===== config.mk =====
export PLATFORM = ihp-sg13g2
export DESIGN_NAME = fetch_stage
export DESIGN_NICKNAME = d
export VERILOG_FILES = /design/src/rtl/pipeline_pkg.sv /design/src/rtl/if_id_reg.sv /design/src/rtl/fetch_stage.sv
export SDC_FILE = /design/constraint.sdc
export NUM_CORES = 1
export LEC_CHECK = 0
export ABC_CLOCK_PERIOD_IN_PS = 3750
export BUFFER_PORTS_ARGS = -buffer_cell sg13g2_buf_2
export CAP_MARGIN = 5
export CORE_MARGIN = 20
export CORE_UTILIZATION = 49
export DETAILED_ROUTE_END_ITERATION = 7
export PLACE_DENSITY = 0.78
export SKIP_LAST_GASP = 1
export SLEW_MARGIN = 25
export SYNTH_ARGS = -nofsm -noshare
export SYNTH_HDL_FRONTEND = slang
export SYNTH_SLANG_ARGS = --single-unit

===== constraint.sdc =====
create_clock -name clk -period 3.75 [get_ports clk]
set_input_delay 0.75 -clock clk [delete_from_list [all_inputs] [get_ports clk]]
set_output_delay 0.75 -clock clk [all_outputs]
set_load 0.01 [all_outputs]

===== src/rtl/pipeline_pkg.sv =====
// Shared pipeline definitions for the RV32 core: bubble encoding, PC-source codes
// and the fetch FSM state type (also used by hazard_unit and decode).
package pipeline_pkg;

    localparam logic [31:0] NOP_INSTR   = 32'h0000_0013;
    localparam logic [1:0]  PCSRC_SEQ   = 2'b00;
    localparam logic [1:0]  PCSRC_REDIR = 2'b11;

    typedef enum logic [1:0] {
        S_REQ   = 2'b00,
        S_WAIT  = 2'b01,
        S_HOLD  = 2'b10,
        S_DRAIN = 2'b11
    } fetch_state_t;

endpackage


===== src/rtl/if_id_reg.sv =====
// IF/ID pipeline register. Priority: reset > flush (bubble) > stall (hold) > load.
// A load without a valid instruction inserts a bubble and keeps the PC fields.
module if_id_reg #(
    parameter int          XLEN      = 32,
    parameter logic [31:0] NOP_INSTR = 32'h0000_0013
) (
    input  logic            clk,
    input  logic            reset,
    input  logic            i_flush,
    input  logic            i_stall,
    input  logic            i_load_valid,
    input  logic [31:0]     i_instr,
    input  logic [XLEN-1:0] i_pc,
    input  logic [XLEN-1:0] i_pc_plus4,
    output logic [31:0]     o_instr,
    output logic [XLEN-1:0] o_pc,
    output logic [XLEN-1:0] o_pc_plus4,
    output logic            o_valid
);

    logic [31:0]     r_instr;
    logic [XLEN-1:0] r_pc;
    logic [XLEN-1:0] r_pc_plus4;
    logic            r_valid;

    // IF/ID state; bubbles leave PCD/PCPlus4D untouched
    always_ff @(posedge clk or posedge reset) begin
        if (reset) begin
            r_instr    <= NOP_INSTR;
            r_pc       <= {XLEN{1'b0}};
            r_pc_plus4 <= {XLEN{1'b0}};
            r_valid    <= 1'b0;
        end else if (i_flush) begin
            r_instr    <= NOP_INSTR;
            r_valid    <= 1'b0;
        end else if (!i_stall) begin
            if (i_load_valid) begin
                r_instr    <= i_instr;
                r_pc       <= i_pc;
                r_pc_plus4 <= i_pc_plus4;
                r_valid    <= 1'b1;
            end else begin
                r_instr    <= NOP_INSTR;
                r_valid    <= 1'b0;
            end
        end else begin
            r_valid    <= r_valid;
        end
    end

    assign o_instr    = r_instr;
    assign o_pc       = r_pc;
    assign o_pc_plus4 = r_pc_plus4;
    assign o_valid    = r_valid;

endmodule


===== src/rtl/fetch_stage.sv =====
// Instruction-fetch stage: PCF, single-outstanding request FSM to a variable-latency
// instruction memory, one-entry holding buffer, and the IF/ID register.
module fetch_stage #(
    parameter int               XLEN      = 32,
    parameter logic [XLEN-1:0]  RESET_PC  = {XLEN{1'b0}},
    parameter logic [31:0]      NOP_INSTR = 32'h0000_0013
) (
    input  logic            clk,
    input  logic            reset,
    input  logic            StallF,
    input  logic            StallD,
    input  logic            FlushD,
    input  logic [1:0]      PCSrcE,
    input  logic [XLEN-1:0] PCTargetE,
    output logic            ImemReq,
    output logic [XLEN-1:0] ImemAddr,
    input  logic            ImemReady,
    input  logic            ImemValid,
    input  logic [31:0]     ImemRdata,
    output logic [31:0]     InstrD,
    output logic [XLEN-1:0] PCD,
    output logic [XLEN-1:0] PCPlus4D,
    output logic            ValidD,
    output logic            FetchBusy
);
    import pipeline_pkg::*;

    fetch_state_t    r_state;
    fetch_state_t    w_state_next;
    logic [XLEN-1:0] r_pcf;
    logic [31:0]     r_buf;

    logic            w_req;
    logic            w_deliverable;
    logic            w_draining;
    logic            w_redirect;
    logic            w_accept;
    logic            w_deliver;
    logic            w_capture;
    logic [31:0]     w_instr;
    logic [XLEN-1:0] w_pc_plus4;

    assign w_redirect = (PCSrcE == PCSRC_REDIR);
    assign w_accept   = w_req && ImemReady;
    assign w_deliver  = w_deliverable && !StallD && !StallF && !w_redirect;
    assign w_capture  = (r_state == S_WAIT) && ImemValid && !w_redirect && !w_deliver;
    assign w_instr    = (r_state == S_HOLD) ? r_buf : ImemRdata;
    assign w_pc_plus4 = r_pcf + XLEN'(4);

    // FSM state register
    always_ff @(posedge clk or posedge reset) begin
        if (reset) begin
            r_state <= S_REQ;
        end else begin
            r_state <= w_state_next;
        end
    end

    // FSM next state; a redirect kills whatever is in flight
    always_comb begin
        w_state_next = r_state;
        case (r_state)
            S_REQ: begin
                if (w_accept) begin
                    w_state_next = w_redirect ? S_DRAIN : S_WAIT;
                end else begin
                    w_state_next = S_REQ;
                end
            end
            S_WAIT: begin
                if (w_redirect) begin
                    w_state_next = ImemValid ? S_REQ : S_DRAIN;
                end else if (ImemValid) begin
                    w_state_next = w_deliver ? S_REQ : S_HOLD;
                end else begin
                    w_state_next = S_WAIT;
                end
            end
            S_HOLD: begin
                if (w_redirect || w_deliver) begin
                    w_state_next = S_REQ;
                end else begin
                    w_state_next = S_HOLD;
                end
            end
            S_DRAIN: begin
                // the killed response retires the drain even under a new redirect,
                // otherwise the FSM would wait for data the memory never sends
                w_state_next = ImemValid ? S_REQ : S_DRAIN;
            end
            default: w_state_next = S_REQ;
        endcase
    end

    // FSM outputs decoded from the current state
    always_comb begin
        w_req         = 1'b0;
        w_deliverable = 1'b0;
        w_draining    = 1'b0;
        case (r_state)
            S_REQ:   w_req         = !StallF;
            S_WAIT:  w_deliverable = ImemValid;
            S_HOLD:  w_deliverable = 1'b1;
            S_DRAIN: w_draining    = 1'b1;
            default: w_req         = 1'b0;
        endcase
    end

    // PCF: redirect beats sequential advance
    always_ff @(posedge clk or posedge reset) begin
        if (reset) begin
            r_pcf <= RESET_PC;
        end else if (w_redirect) begin
            r_pcf <= PCTargetE;
        end else if (w_deliver) begin
            r_pcf <= w_pc_plus4;
        end else begin
            r_pcf <= r_pcf;
        end
    end

    // holding buffer for a response that arrived while stalled
    always_ff @(posedge clk or posedge reset) begin
        if (reset) begin
            r_buf <= NOP_INSTR;
        end else if (w_capture) begin
            r_buf <= ImemRdata;
        end else begin
            r_buf <= r_buf;
        end
    end

    if_id_reg #(
        .XLEN      (XLEN),
        .NOP_INSTR (NOP_INSTR)
    ) u_if_id (
        .clk          (clk),
        .reset        (reset),
        .i_flush      (FlushD),
        .i_stall      (StallD),
        .i_load_valid (w_deliver),
        .i_instr      (w_instr),
        .i_pc         (r_pcf),
        .i_pc_plus4   (w_pc_plus4),
        .o_instr      (InstrD),
        .o_pc         (PCD),
        .o_pc_plus4   (PCPlus4D),
        .o_valid      (ValidD)
    );

    assign ImemReq   = w_req;
    assign ImemAddr  = r_pcf;
    assign FetchBusy = !w_deliverable || w_draining;

endmodule


==> impl_metrics.json <==
{
  "outcome": "finished, violations left",
  "violations": "max-fanout violations",
  "synth_nets": 759,
  "worstPathArrival_ns": 2.32,
  "die_w_um": 208,
  "crit_type": "reg -> reg",
  "drc": 0,
  "period_share_pct": 55.3,
  "cts_setup_buffers": 0,
  "clock_latency_ns": 0.37,
  "synth_seq_cells": 161,
  "row_count": 43,
  "ys_types": 36,
  "peakVddDrop_uv": 9220,
  "cp_cell_sequence": "nand4_1, nor4_2, buf_1, nand4_1, xor2_1, o21ai_1",
  "power_leakage_nw": 768,
  "dr_wl_metal4_um": 279,
  "powerDensity_nw_per_um2": 365,
  "postSynthCellCount": 686,
  "htreeDepth": 5,
  "timing.fmax_ghz": 0.482,
  "wl_per_cell_um": 30.4,
  "cts.path.max_buffers": 3,
  "gp_congestion": 0.591,
  "drive_gt1_share_pct": 27.8,
  "cpMostUsedCell": "nand4_1",
  "hold_class": "reg -> reg",
  "cp_data_required_time_ns": 3.99,
  "drv_slew": 0,
  "critPathMaxStageDelay_ns": 0.55,
  "area_growth_pct": 22.7,
  "io_pins": 204,
  "synth_area_um2": 13800,
  "wl_um": 28900,
  "rsz0062_at_grt": "false",
  "cap_violations": 0,
  "initial_utilization_pct": 50.8,
  "tapCellCount": 0,
  "period_needed_ns": 2.08,
  "slowest_stage": "nand4_1",
  "finalSetupViolCount": 0,
  "tightest_slew_ns": 0.588,
  "hpwl_um": 22600,
  "setup-tns-final_ns": 0,
  "io_buffer_count": 203,
  "mostFrequentLayoutCells": "205 x buf_2, 161 x dfrbpq_1, 89 x mux2_1",
  "fin_util_pct": 62.4,
  "cts_tree": "built",
  "dp.cells": 901,
  "fin_skew_ns": 0.00603,
  "stdcell_area_um2": 17000,
  "layout_commonest_cell": "buf_2",
  "holdBufCountCts": 0,
  "ctsResizeCount": 0,
  "fillers": 1336,
  "num-nets-final": 1025,
  "grt_max_degree": 17,
  "grt_use_total_pct": 8.81,
  "critPathMaxFanout": 8,
  "vias": 5586,
  "relSlewSlack_pct": 76.5,
  "overflow": 0,
  "yosys_warnings": 1,
  "die-area_um2": 43300,
  "numCtsBuffers": 49,
  "clk_pin_slew_ns": 0.03,
  "cp-end-kind": "flop",
  "firstDrtPassIters": 4,
  "hold_viol": 0,
  "core_um2": 27200,
  "grt_pass1_vias": 5891,
  "stdcell_count": 951,
  "drt_iter0_markers": 277,
  "ant_nets": 0,
  "drv_fanout": 1,
  "cts_sinks": 161,
  "num_antenna_cells": 0,
  "yosysSeqAreaShare_pct": 57.0,
  "placed_area_um2": 15500,
  "antenna_found_initial": 0,
  "syn_area_per_cell_um2": 20.2,
  "dr_wl_metal3_um": 13900,
  "grt_pass1_wl_um": 42600,
  "wl_metal2_um": 14700,
  "start_kind": "flop",
  "die_h_um": 208,
  "cts_root_buf": "buf_8",
  "via_per_inst": 5.87
}
-- logic make-up after synthesis --
logic type | synth area share [%]
buf+inv | 7.12
flops | 57.0
compound gates | 7.37
xor+xnor | 6.08
simple gates | 10.6
mux | 11.8
-- final timing paths --
path	start	to	slack, ns	cells past startpoint
min in group asynchronous	reset	u_if_id.o_valid	0.78	2
max in group asynchronous	reset	u_if_id.o_pc[21]	2.21	5
hold / removal	u_if_id.o_pc_plus4[8]	u_if_id.o_pc_plus4[8]	0.28	2
setup / recovery	ImemAddr[3]	ImemAddr[16]	1.67	6
setup reg to reg	ImemAddr[3]	ImemAddr[16]	1.67	6
hold reg to reg	u_if_id.o_pc_plus4[8]	u_if_id.o_pc_plus4[8]	0.28	2
-- synthesized netlist by cell type, drive strengths merged --
library cell,instances,area [um2]
mux2,90,1630
and4,1,14.5
a21o,3,38.1
nand4,16,174
nand3,23,209
buf,64,755
a21oi,5,50.8
dfrbpq,161,7890
and3,2,25.4
o21ai,68,617
or4,1,14.5
or2,2,20.0
or3,1,12.7
nand3b,2,25.4
nor2b,1,9.07
and2,6,54.4
nor3,8,79.8
xnor2,22,319
nand2,84,610
inv,39,216
nor2,13,94.3
nand2b,1,9.07
xor2,36,523
a22oi,29,315
dlygate4sd1,1,14.5
nor4,7,120
-- layout make-up --
class                           instances  area (um2)  share of cell area (%)
Clock inverter                          1        5.44                  0.0320
Sequential cell                       161        7890                    46.4
Clock buffer                           49        1500                    8.85
Timing Repair Buffer                  280        2400                    14.2
Multi-Input combinational cell        421        4970                    29.3
Inverter                               39         216                    1.27
-- critical path, delay by kind of cell (launching register included) --
| family | cells | cell delay, ns |
|---|---|---|
| AOI/OAI and AO/OA | 1 | 0.09 |
| xor gates and xnor gates | 1 | 0.13 |
| buffers and inverters | 1 | 0.25 |
| DFF | 1 | 0.30 |
| and+or+nand+nor | 3 | 1.18 |
-- report_power, final --
part / total (mW) / internal (mW) / switching, mW
Combinational: 1.07 / 0.571 / 0.495
Sequential: 3.31 / 3.07 / 0.235
Clock: 1.82 / 1.26 / 0.555
-- layer usage --
layer | track usage [%] | share of wire (%)
Metal2 | 20.6 | 51
Metal3 | 15.2 | 48
Metal4 | 0 | 0.96
Metal5 | 0 | 0.11
-- per-stage QoR --
| stage | hold WS (ns) | setup slack (ns) | total power, mW |
|---|---|---|---|
| global route | 0.294 | 1.55 | 6.43 |
| global placement | 0.271 | 1.41 | 4.36 |
| detailed placement | 0.275 | 1.37 | 4.39 |
| floorplan | 0.262 | 0.0524 | 3.95 |
| finish | 0.280 | 1.67 | 6.19 |
| CTS | 0.283 | 1.71 | 6.23 |
-- registers in the layout (all words and copies together), names as in the netlist --
name	cells
u_if_id.o_valid	1
ImemAddr	32
u_if_id.o_pc	30
u_if_id.o_instr	32
r_state	2
u_if_id.o_pc_plus4	32
r_buf	32
Note: power is estimated with default switching activity, not from simulation.
